[src/rtl/sdram_arb_pkg.sv]
// Shared types and constants for the two-master SDRAM arbiter.
// Port IDs double as the read-return tag stored in the tag FIFO.
package sdram_arb_pkg;

    localparam int ADDR_W_DEF = 25;
    localparam int DATA_W     = 16;
    localparam int BE_W       = DATA_W / 8;

    typedef enum logic {
        PORT_A = 1'b0,
        PORT_B = 1'b1
    } port_id_t;

    typedef enum logic [1:0] {
        ARB    = 2'd0,
        HOLD_A = 2'd1,
        HOLD_B = 2'd2
    } arb_state_t;

endpackage

[src/rtl/sdram_arb_tag_fifo.sv]
// Read-return tag FIFO: remembers which port issued each outstanding read.
// Head is visible combinationally so the return can be routed in the same cycle.
module sdram_arb_tag_fifo
    import sdram_arb_pkg::*;
#(
    parameter int DEPTH = 8,
    localparam int PTR_W = $clog2(DEPTH),
    localparam int CNT_W = $clog2(DEPTH + 1)
) (
    input  logic             clk,
    input  logic             rst_n,
    input  logic             push,
    input  port_id_t         push_id,
    input  logic             pop,
    output port_id_t         head,
    output logic [CNT_W-1:0] count,
    output logic             empty,
    output logic             full
);

    port_id_t         mem_q [DEPTH];
    logic [PTR_W-1:0] wr_ptr_q;
    logic [PTR_W-1:0] rd_ptr_q;
    logic [CNT_W-1:0] count_q;
    logic [CNT_W-1:0] count_d;

    always_comb begin
        count_d = count_q;
        case ({push, pop})
            2'b10:   count_d = count_q + 1'b1;
            2'b01:   count_d = count_q - 1'b1;
            default: count_d = count_q;
        endcase
    end

    // Storage carries no reset: an empty count makes stale entries unreachable.
    always_ff @(posedge clk) begin
        if (push) begin
            mem_q[wr_ptr_q] <= push_id;
        end
    end

    always_ff @(posedge clk or negedge rst_n) begin
        if (!rst_n) begin
            wr_ptr_q <= '0;
            rd_ptr_q <= '0;
            count_q  <= '0;
        end else begin
            if (push) begin
                wr_ptr_q <= wr_ptr_q + 1'b1;
            end
            if (pop) begin
                rd_ptr_q <= rd_ptr_q + 1'b1;
            end
            count_q <= count_d;
        end
    end

    assign head  = mem_q[rd_ptr_q];
    assign count = count_q;
    assign empty = (count_q == '0);
    assign full  = (count_q == CNT_W'(DEPTH));

endmodule

[src/rtl/sdram_arbiter.sv]
// Two-master Avalon-MM arbiter in front of an SDRAM controller: port A (audio)
// has priority, port B is protected from starvation, read returns are tag-routed.
module sdram_arbiter
    import sdram_arb_pkg::*;
#(
    parameter int ADDR_W       = ADDR_W_DEF,
    parameter int MAX_PENDING  = 8,
    parameter int STARVE_LIMIT = 16
) (
    input  logic              clk_clk,
    input  logic              reset_reset_n,

    input  logic [ADDR_W-1:0] a_address,
    input  logic              a_read,
    input  logic              a_write,
    input  logic [DATA_W-1:0] a_writedata,
    input  logic [BE_W-1:0]   a_byteenable,
    output logic              a_waitrequest,
    output logic [DATA_W-1:0] a_readdata,
    output logic              a_readdatavalid,

    input  logic [ADDR_W-1:0] b_address,
    input  logic              b_read,
    input  logic              b_write,
    input  logic [DATA_W-1:0] b_writedata,
    input  logic [BE_W-1:0]   b_byteenable,
    output logic              b_waitrequest,
    output logic [DATA_W-1:0] b_readdata,
    output logic              b_readdatavalid,

    output logic [ADDR_W-1:0] m_address,
    output logic              m_read,
    output logic              m_write,
    output logic [DATA_W-1:0] m_writedata,
    output logic [BE_W-1:0]   m_byteenable,
    input  logic              m_waitrequest,
    input  logic [DATA_W-1:0] m_readdata,
    input  logic              m_readdatavalid,

    output logic              err_orphan
);

    localparam int CNT_W = $clog2(MAX_PENDING + 1);
    localparam int ST_W  = $clog2(STARVE_LIMIT + 1);

    arb_state_t       state_q;
    logic [ST_W-1:0]  starve_q;
    logic [ST_W-1:0]  starve_d;
    logic             err_orphan_q;

    logic             read_room;
    logic             elig_a;
    logic             elig_b;
    logic             gnt_valid;
    port_id_t         gnt_id;
    logic             accept;
    logic             push;
    logic             pop;
    logic             orphan;
    port_id_t         fifo_head;
    logic [CNT_W-1:0] fifo_count;
    logic             fifo_empty;
    logic             fifo_full;

    // Uses the registered count, so a pop in this cycle cannot unblock a read.
    assign read_room = (fifo_count < CNT_W'(MAX_PENDING));
    assign elig_a    = a_write || (a_read && read_room);
    assign elig_b    = b_write || (b_read && read_room);

    always_comb begin
        gnt_valid = 1'b0;
        gnt_id    = PORT_A;
        case (state_q)
            HOLD_A: begin
                gnt_valid = 1'b1;
                gnt_id    = PORT_A;
            end
            HOLD_B: begin
                gnt_valid = 1'b1;
                gnt_id    = PORT_B;
            end
            default: begin
                if (elig_a && (starve_q < ST_W'(STARVE_LIMIT))) begin
                    gnt_valid = 1'b1;
                    gnt_id    = PORT_A;
                end else if (elig_b) begin
                    gnt_valid = 1'b1;
                    gnt_id    = PORT_B;
                end
            end
        endcase
        if (!reset_reset_n) begin
            gnt_valid = 1'b0;
        end
    end

    always_comb begin
        if (gnt_id == PORT_B) begin
            m_address    = b_address;
            m_writedata  = b_writedata;
            m_byteenable = b_byteenable;
            m_read       = gnt_valid && b_read;
            m_write      = gnt_valid && b_write;
        end else begin
            m_address    = a_address;
            m_writedata  = a_writedata;
            m_byteenable = a_byteenable;
            m_read       = gnt_valid && a_read;
            m_write      = gnt_valid && a_write;
        end
    end

    assign a_waitrequest = !(gnt_valid && gnt_id == PORT_A) || m_waitrequest;
    assign b_waitrequest = !(gnt_valid && gnt_id == PORT_B) || m_waitrequest;

    assign accept = (m_read || m_write) && !m_waitrequest;
    assign push   = accept && m_read;
    assign pop    = m_readdatavalid && !fifo_empty;
    assign orphan = m_readdatavalid && fifo_empty;

    assign a_readdatavalid = pop && (fifo_head == PORT_A);
    assign b_readdatavalid = pop && (fifo_head == PORT_B);
    assign a_readdata      = m_readdata;
    assign b_readdata      = m_readdata;
    assign err_orphan      = err_orphan_q;

    always_comb begin
        starve_d = starve_q;
        if (accept && gnt_id == PORT_B) begin
            starve_d = '0;
        end else if (elig_b && starve_q != ST_W'(STARVE_LIMIT)) begin
            starve_d = starve_q + 1'b1;
        end
    end

    always_ff @(posedge clk_clk or negedge reset_reset_n) begin
        if (!reset_reset_n) begin
            state_q      <= ARB;
            starve_q     <= '0;
            err_orphan_q <= 1'b0;
        end else begin
            starve_q <= starve_d;
            if (orphan) begin
                err_orphan_q <= 1'b1;
            end
            case (state_q)
                ARB: begin
                    if ((m_read || m_write) && m_waitrequest) begin
                        state_q <= (gnt_id == PORT_B) ? HOLD_B : HOLD_A;
                    end
                end
                HOLD_A, HOLD_B: begin
                    if (!m_waitrequest) begin
                        state_q <= ARB;
                    end
                end
                default: state_q <= ARB;
            endcase
        end
    end

    sdram_arb_tag_fifo #(
        .DEPTH (MAX_PENDING)
    ) u_tag_fifo (
        .clk     (clk_clk),
        .rst_n   (reset_reset_n),
        .push    (push),
        .push_id (gnt_id),
        .pop     (pop),
        .head    (fifo_head),
        .count   (fifo_count),
        .empty   (fifo_empty),
        .full    (fifo_full)
    );

endmodule

[config.mk]
export PLATFORM = asap7
export DESIGN_NAME = sdram_arbiter
export DESIGN_NICKNAME = d
export VERILOG_FILES = /design/src/rtl/sdram_arb_pkg.sv /design/src/rtl/sdram_arb_tag_fifo.sv /design/src/rtl/sdram_arbiter.sv
export SDC_FILE = /design/constraint.sdc
export NUM_CORES = 1
export LEC_CHECK = 0
export BUFFER_PORTS_ARGS = -buffer_cell BUFx2_ASAP7_75t_R
export CAP_MARGIN = 20
export CORE_ASPECT_RATIO = 1.4
export CORE_UTILIZATION = 48
export CORNER = TC
export CTS_BUF_LIST = BUFx8_ASAP7_75t_R
export DETAILED_ROUTE_END_ITERATION = 8
export GPL_TIMING_DRIVEN = 0
export PLACE_DENSITY = 0.92
export SKIP_CTS_REPAIR_TIMING = 1
export SLEW_MARGIN = 20
export SYNTH_ARGS = -nofsm -noshare
export SYNTH_HDL_FRONTEND = slang
export SYNTH_SLANG_ARGS = --single-unit
[constraint.sdc]
# times in ps, capacitances in fF
create_clock -name clk_clk -period 910 [get_ports clk_clk]
set_clock_uncertainty 20 [all_clocks]
set_input_delay 91 -clock clk_clk [delete_from_list [all_inputs] [get_ports clk_clk]]
set_output_delay 91 -clock clk_clk [all_outputs]
set_load 2 [all_outputs]
## Word-level counts from Yosys, hierarchy flattened

Memories as Yosys holds them, arrays and structs flattened.
Index checks and enable logic that the tools add are counted.

- Word-level logic and storage cells: 76
- Bits in latches: 0
- Memories kept: 1
- Bits in writable memories: 8
- Input port bits: 110
- Register bits after elaboration: 18
- Bits in read-only memories: 0

Memories:

| memory | words | width | rd ports | clocked after Yosys merged registers in | write ports | line | RTL |
|---|---|---|---|---|---|---|---|
| u_tag_fifo.mem_q | 8 | 1 | 1 | 0 | 1 | sdram_arb_tag_fifo.sv:21 | `port_id_t mem_q [DEPTH];` |

- $add $sub $neg: 5
- Multiply operators: 0
- Equal/unequal tests: 7
- Shift-type cells: 0
- Order comparisons: 2
- Div/mod/pow operators: 0
- Mux-type cells: 20
- Reductions and logical operators: 33
- Bitwise logic cells: 2

Operator list:

| cell | number |
|---|---|
| 2-to-1 mux 25 bit | 1 |
| logical AND 1 bit | 18 |
| 2-to-1 mux 16 bit | 1 |
| 2-to-1 mux 5 bit | 2 |
| 2-to-1 mux 1 bit | 9 |
| 2-to-1 mux 2 bit | 4 |
| case mux 4 bit (2 select lines) | 1 |
| adder 3 x 1 -> 3 bit, second input constant | 2 |
| adder 5 x 1 -> 5 bit, second input constant | 1 |
| logical OR 1 bit | 5 |
| less-than comparator 5 bit, second input constant | 1 |
| != test 5 bit, second input constant | 1 |
| adder 4 x 1 -> 4 bit, second input constant | 1 |
| equality test 2 x 1 -> 1 bit, second input constant | 2 |
| equality test 2 bit, second input constant | 2 |
| zero test 1 bit | 4 |
| zero test 4 bit | 1 |
| less-than comparator 4 bit, second input constant | 1 |
| != test 2 bit, second input constant | 2 |
| case mux 2 bit (2 select lines) | 1 |
| nonzero test 2 bit | 2 |
| subtractor 4 x 1 -> 4 bit, second input constant | 1 |
| zero test 2 bit | 1 |
| NOT 1 bit | 2 |
| 3 further kinds | 3 |

## Logic depth before layout (Yosys ltp)

Gate-level depths: netlist of run 1.

- Depth in word-level cells: 14
- Depth in mapped cells: 10
- Mapped depth without buffers: 9

## Cells and area by module

A second synthesis of run 1 with hierarchy kept.

- Cell total of the unflattened synthesis: 299
- Area total of the unflattened synthesis: 33.928 um^2

By module, submodules not included:

| module | times used | sequential area each (um^2) | cells an instance | area an instance (um^2) |
|---|---|---|---|---|
| sdram_arbiter | 1 | 3.033 | 199 | 19.770 |
| sdram_arb_tag_fifo | 1 | 6.124 | 100 | 14.157 |

## Least setup slack after synthesis of run 1

Ideal clock, no wire load.

- Kind: in2out
- Start point: input port a_write
- End point: output port m_address[0]
- Arrival: 278.6 ps
- Stages: 6
- Setup slack: 520.4 ps
- Required time: 799.0 ps
- Path through: AO21x2 -> AO22x2 -> OR3x1 -> BUFx2 -> BUFx2 -> AO21x1

- Word-level cells in the longest chain between the ends: 5

Ends and longest elaborated chain:

| what | line | RTL |
|---|---|---|
| start: declaration | sdram_arbiter.sv:15 | `input logic a_write,` |
| logical OR 1 bit | sdram_arbiter.sv:67 | `assign elig_a = a_write \|\| (a_read && read_room);` |
| logical AND 1 bit | sdram_arbiter.sv:83 | `if (elig_a && (starve_q < ST_W'(STARVE_LIMIT))) begin` |
| 2-to-1 mux 1 bit | sdram_arbiter.sv:83 |  |
| case mux 1 bit (2 select lines) | sdram_arbiter.sv:73 | `case (state_q)` |
| 2-to-1 mux 25 bit | sdram_arbiter.sv:98 | `if (gnt_id == PORT_B) begin` |
| end: declaration | sdram_arbiter.sv:31 | `output logic [ADDR_W-1:0] m_address,` |

No other way between the ends.

## Worst setup path in the final report of run 1

- Start point: register u_tag_fifo.count_q[3], in the netlist u_tag_fifo.count[3]
- End point: output port m_address[6]

- Word-level cells in the longest chain between the ends: 7
- Elaborated cells between the ends (all ways): 10
- Those cells by class: order compare (1); mux (4); reduce/logical (5)

Ends and longest elaborated chain:

| what | line | RTL |
|---|---|---|
| start: declaration | sdram_arb_tag_fifo.sv:24 | `logic [CNT_W-1:0] count_q;` |
| start signal: assignment | sdram_arb_tag_fifo.sv:55 | `count_q <= count_d;` |
| less-than comparator 4 bit (*) | sdram_arbiter.sv:66 | `assign read_room = (fifo_count < CNT_W'(MAX_PENDING));` |
| logical AND 1 bit (on tied branches) | sdram_arbiter.sv:68, sdram_arbiter.sv:67 |  |
| logical OR 1 bit (on tied branches) | sdram_arbiter.sv:68, sdram_arbiter.sv:67 |  |
| 2-to-1 mux 1 bit / logical AND 1 bit (equally long branches) | sdram_arbiter.sv:86, sdram_arbiter.sv:83 |  |
| 2-to-1 mux 1 bit (*) | sdram_arbiter.sv:83 |  |
| case mux 1 bit (2 select lines) (*) | sdram_arbiter.sv:73 |  |
| 2-to-1 mux 25 bit (*) | sdram_arbiter.sv:98 |  |

Mark *: on every way between the ends. The rest lies on a longest branch, timed or not.

==> impl_metrics.ini, run 1 <==
[layout]
final_cells = 567
syn_to_final_growth_pct = 47.1
final_common_cell = BUFx2
drive_gt1_frac = 0.634
most-common-layout-cells = BUFx2 (220), AND2x2 (49), AO21x1 (49)
nFillCells = 389
final_nets = 607
fin_area_sq_um = 50.6
antenna_cells = 0

[synth]
ys_types = 36
async_flop_share = 0.692
ys.flop_type = DFFASRHQNx1
avgSynthCellArea_sq_um = 0.115
yosysSeqAreaShare = 0.266
ys_ff_latch = 26
netlist_area_sq_um = 34.4
yosys_warnings = 1
synthCells = 299

[route]
drc = 0
wire_per_inst_microns = 1.73
drtIter0Drc = 60
final_antenna_net_count = 0
vias_per_cell = 5.91
num_vias = 3351
totalWireLength_microns = 979
detail_route.first_pass.iterations = 4

[global_route]
grt_max_degree = 24
overflow = 0
grt_pass1_vias = 3516
grt.total_usage = 0.109
grt_first_pass_wirelength_microns = 1590

[worst_hold_path]
hold_class = reg2reg
hold_path_end = u_tag_fifo.mem_q[2]
min_delay_path_depth = 1
worstHoldStart = u_tag_fifo.mem_q[2]

[floorplanning]
die-height_microns = 12.0
rows = 36
dieArea_sq_um = 110
io_pins = 192
die_width_microns = 9.16
start_util = 0.497
placeableCoreArea_sq_um = 69.3

[timing]
max-slew-margin-rel = 0.682
rsz0062_at_grt = no
layout_min_cycle_time_ps = 471
setup_violations = 0
fin_crit_sh = 0.518
slew_viol_final = 0
fmax_mhz = 2120
hold_viol = 0
fin_tns_setup_ps = 0
tightest_slew_ps = 102

[clock_tree]
cts_tree = done
clock-sinks = 26
path_clk_slew_ps = 19
clockBufferDepth = 2
cts-buffers-inserted = 3
htree_num_levels = 1
insertion_delay_ps = 47
cts_root_buf = BUFx8

[placement]
numPortBuffers = 175
post-place-cells = 563
dpl.hpwl_microns = 873
placed_area_sq_um = 50.0
gp_congestion = 0.592

[power_and_ir_drop]
leakage_nw = 40.5
p_clk_frac = 0.073
switching_share = 0.416
p_int_w = 0.000184
power.switching_w = 0.000131
cellPowerDensity_nw_per_um2 = 6220
vdd_drop_max_mv = 1.44
pwr-share-seq = 0.236
comb_power_share = 0.691

[run_status]
status = completed

[critical_path]
reg2reg_slack_ps = 519
crit_arrival_ps = 360
crit_family = buffers and inverters
reg2reg_from = u_tag_fifo.count[3]
slowest_delay_ps = 62
path_class = reg2out
cp-start-kind = flip-flop
crit_path_end_kind = primary output
path_buf_inv = 4
cp_common_cell = BUFx2
critPathSlowestCell = DFFASRHQNx1
r2r_cells = 10
cp_max_fo = 10
cp.required_ps = 799
crit_chain = BUFx6f, AO21x2, AO22x2, OR3x1, BUFx2, BUFx2, AO21x1, BUFx2
worstReg2RegEnd = u_tag_fifo.count[2]

[job]
cap_viol_max_count = 0
## sequential cells by signal, indices dropped and copies added (netlist names)
| signal | flops |
|---|---|
| u_tag_fifo.rd_ptr_q | 3 |
| state_q | 2 |
| starve_q | 5 |
| err_orphan | 1 |
| u_tag_fifo.mem_q | 8 |
| u_tag_fifo.count | 4 |
| u_tag_fifo.wr_ptr_q | 3 |
## power groups by stage
stage | clock (W) | sequential [W] | combinational [W]
after CTS | 0.0000232 | 0.0000744 | 0.000218
after detailed placement | 0 | 0.0000754 | 0.000217
after global routing | 0.0000240 | 0.0000756 | 0.000228
final | 0.0000229 | 0.0000743 | 0.000217
after global placement | 0 | 0.0000750 | 0.000214
after floorplan | 0 | 0.0000733 | 0.000163
## metrics by stage
stage | hold WS [ps] | power, W | setup slack, ps | util
2_1_floorplan | 30.9 | 0.000237 | 520 | -
3_3_place_gp | 32.3 | 0.000289 | 467 | 0.722
3_5_place_dp | 33.0 | 0.000293 | 466 | 0.722
4_1_cts | 33.2 | 0.000316 | 440 | 0.730
5_1_grt | 34.5 | 0.000328 | 431 | 0.730
6_report | 32.5 | 0.000315 | 439 | 0.730
## worst max path at each step
stage	startpoint	endpoint	slack, ps	cells after the start
after floorplan	a_write	m_address[0]	520	6
after CTS	u_tag_fifo.count[3]	m_address[19]	440	8
final	u_tag_fifo.count[3]	m_address[6]	439	8
after global routing	u_tag_fifo.count[3]	m_address[9]	431	8
after global placement	a_read	m_address[3]	467	8
after detailed placement	a_read	m_address[3]	466	8
## area by class of cell
type / count / area (sq um) / area share
inverters: 20 / 0.889 / 0.0176
clock buffers: 3 / 0.525 / 0.0104
well taps: 72 / 2.10 / 0.0415
tie cells: 18 / 0.787 / 0.0156
plain buffers: 48 / 3.66 / 0.0723
repair buffers: 175 / 12.8 / 0.252
flip-flops and latches: 26 / 9.16 / 0.181
multi-input cells: 204 / 20.7 / 0.408
clock inverters: 1 / 0.0729 / 0.00144
## kinds of logic (layout without fill, tap and decap cells)
logic type / count (synthesis) / in the layout / share of synthesized area
buffers and inverters: 68 / 247 / 0.132
AOI/OAI and AO/OA: 88 / 88 / 0.275
other: 1 / 18 / 0.00127
and+or+nand+nor: 107 / 107 / 0.283
DFF: 26 / 26 / 0.266
xor gates and xnor gates: 8 / 8 / 0.0373
adders and majority gates: 1 / 1 / 0.00593
## routing by layer
metal	track usage	routed length [microns]	share of wire	vias up
M1	-	-	-	1353
M2	0.169	262	0.27	1617
M4	0.0739	142	0.15	113
M7	0	0	0	-
M3	0.232	471	0.48	268
M5	0.0608	102	0.10	0
M6	0	0	0	0
## synth_stat cells (all sizes together), types with 3 or more instances
master / number / share of area
XNOR2: 6 / 0.028
AO31: 3 / 0.020
DFFHQN: 8 / 0.068
INV: 20 / 0.026
OA21: 6 / 0.018
BUF: 48 / 0.11
AND3: 12 / 0.031
AOI21: 7 / 0.024
OR4: 5 / 0.015
OA211: 7 / 0.024
AO21: 51 / 0.13
OAI21: 8 / 0.027
NAND2: 12 / 0.031
AND2: 49 / 0.12
NOR2: 5 / 0.013
OR2: 5 / 0.013
OR3: 12 / 0.031
DFFASRHQN: 18 / 0.20
Power figures use the tool's default switching activity.
==> run 2: changes to the inputs <==
--- a/config.mk
+++ b/config.mk
@@ -8,12 +8,12 @@
 export BUFFER_PORTS_ARGS = -buffer_cell BUFx2_ASAP7_75t_R
 export CAP_MARGIN = 20
 export CORE_ASPECT_RATIO = 1.4
-export CORE_UTILIZATION = 48
+export CORE_UTILIZATION = 44
 export CORNER = TC
 export CTS_BUF_LIST = BUFx8_ASAP7_75t_R
 export DETAILED_ROUTE_END_ITERATION = 8
 export GPL_TIMING_DRIVEN = 0
-export PLACE_DENSITY = 0.92
+export PLACE_DENSITY = 0.85
 export SKIP_CTS_REPAIR_TIMING = 1
 export SLEW_MARGIN = 20
 export SYNTH_ARGS = -nofsm -noshare
==> constraint.sdc (replaced) <==
# times in ps, capacitances in fF
create_clock -name clk_clk -period 460 [get_ports clk_clk]
set_clock_uncertainty 20 [all_clocks]
set_input_delay 46 -clock clk_clk [delete_from_list [all_inputs] [get_ports clk_clk]]
set_output_delay 46 -clock clk_clk [all_outputs]
set_load 2 [all_outputs]
==> run 2 against run 1 <==
Global-route usage is 1.3 points lower; clock power is 89% higher; sequential power is 98% higher; setup slack worse by 400 ps.
==> impl_metrics.ini, run 2 (synthesis gave the netlist of run 1 again) <==
[run_status]
status = completed

[layout]
top_register = u_tag_fifo.mem_q
multi_input_area_sq_um = 20.7
drive_gt1_frac = 0.634
regArea_sq_um = 9.16
final_nets = 609
syn_to_final_growth_pct = 47.8
largest_reg_flops = 8
most-common-layout-cells = BUFx2 (222), AND2x2 (49), AO21x1 (49)
final_common_cell = BUFx2
nFillCells = 457
antenna_cells = 0

[clock_tree]
insertion_delay_ps = 46
cts_tree = done
path_clk_slew_ps = 18
clockBufferDepth = 2
cts-buffers-inserted = 3
clock-sinks = 26
htree_num_levels = 1
cts_root_buf = BUFx8

[timing]
tightest_slew_ps = 99.0
rsz0062_at_grt = no
fin_crit_sh = 0.922
slew_viol_final = 0
max-slew-margin-rel = 0.690
fin_tns_setup_ps = 0
layout_min_cycle_time_ps = 424
setup_violations = 0
fmax_mhz = 2360
hold_viol = 0

[power_and_ir_drop]
power_w = 0.000620
leakage_nw = 40.6
vdd_drop_max_mv = 2.88
cellPowerDensity_nw_per_um2 = 12200

[critical_path]
cp-start-kind = flip-flop
cp_max_fo = 10
path_class = reg2out
crit_arrival_ps = 358
cp.required_ps = 394
crit_path_end_kind = primary output

[route]
detail_route.first_pass.iterations = 3
final_antenna_net_count = 0
vias_per_cell = 5.94
drt-m2-wl_microns = 270
drc = 0
routed-wl-m4_microns = 141
drtIter0Drc = 28
wire_per_inst_microns = 1.69
num_vias = 3403
totalWireLength_microns = 971
m3_length_microns = 417

[floorplanning]
rows = 38
io_pins = 192
dieArea_sq_um = 118
die_width_microns = 9.47
placeableCoreArea_sq_um = 75.9
start_util = 0.453
die-height_microns = 12.5

[global_route]
grt_first_pass_wirelength_microns = 1480
grt_max_degree = 24
grt.total_usage = 0.0958
grt_pass1_vias = 3528
overflow = 0

[placement]
gp_congestion = 0.614
numPortBuffers = 175
dpl.hpwl_microns = 858

[worst_hold_path]
hold_class = in2reg

[job]
cap_viol_max_count = 0
run 2: worst paths after layout:
check | startpoint | endpoint | slack (ps) | depth (start not counted)
hold / removal | m_readdatavalid | err_orphan | 5 | 2
setup reg to reg | u_tag_fifo.count[3] | u_tag_fifo.count[2] | 66 | 10
max in group asynchronous | reset_reset_n | state_q[0] | 390 | 2
min in group asynchronous | reset_reset_n | err_orphan | 6 | 2
hold reg to reg | u_tag_fifo.mem_q[2] | u_tag_fifo.mem_q[2] | 32 | 1
setup / recovery | u_tag_fifo.count[3] | m_address[8] | 36 | 8
run 2: final cells by class:
cell class / instances / area share
repair buffers: 177 / 0.254
well taps: 76 / 0.0436
clock buffers: 3 / 0.0103
plain buffers: 48 / 0.0720
multi-input cells: 204 / 0.406
clock inverters: 1 / 0.000860
flip-flops and latches: 26 / 0.180
inverters: 20 / 0.0175
tie cells: 18 / 0.0155
run 2: per-stage QoR:
stage | worst slack [ps] | hold WS, ps | util | cells | instance area, sq um
2_1_floorplan | 90.4 | 4.84 | - | 316 | 35.2
3_3_place_gp | 75.2 | 32.3 | 0.660 | 567 | 50.1
3_5_place_dp | 70.1 | 32.6 | 0.660 | 567 | 50.1
4_1_cts | 37.0 | -7.84 | 0.668 | 571 | 50.7
5_1_grt | 26.6 | 4.71 | 0.670 | 573 | 50.8
6_report | 35.8 | 4.58 | 0.670 | 573 | 50.8
run 2: worst max-delay path, cell delays in order, from the launching register on:
cell and delay (ps):
DFFASRHQNx1 61, BUFx6f 26, AO21x2 35, AO22x2 38
OR3x1 31, BUFx2 31, BUFx2 37, AO21x1 25
BUFx2 23
run 2: layer usage:
metal  GRT usage  vias to the layer above  share of wire
M2         0.162                     1649           0.28
M6             0                        2              0
M5        0.0672                        4           0.14
M1             -                     1357              -
M4        0.0628                      128           0.15
M7             0                        -              0
M3         0.185                      263           0.43
run 2: power by group:
| group | total [W] | switching, W | internal [W] | leakage [nW] |
|---|---|---|---|---|
| Combinational | 0.000430 | 0.000206 | 0.000223 | 34.9 |
| Clock | 0.0000433 | 0.0000206 | 0.0000228 | 0.742 |
| Sequential | 0.000147 | 0.0000303 | 0.000117 | 4.98 |
| Total | 0.000620 | 0.000257 | 0.000363 | 40.6 |
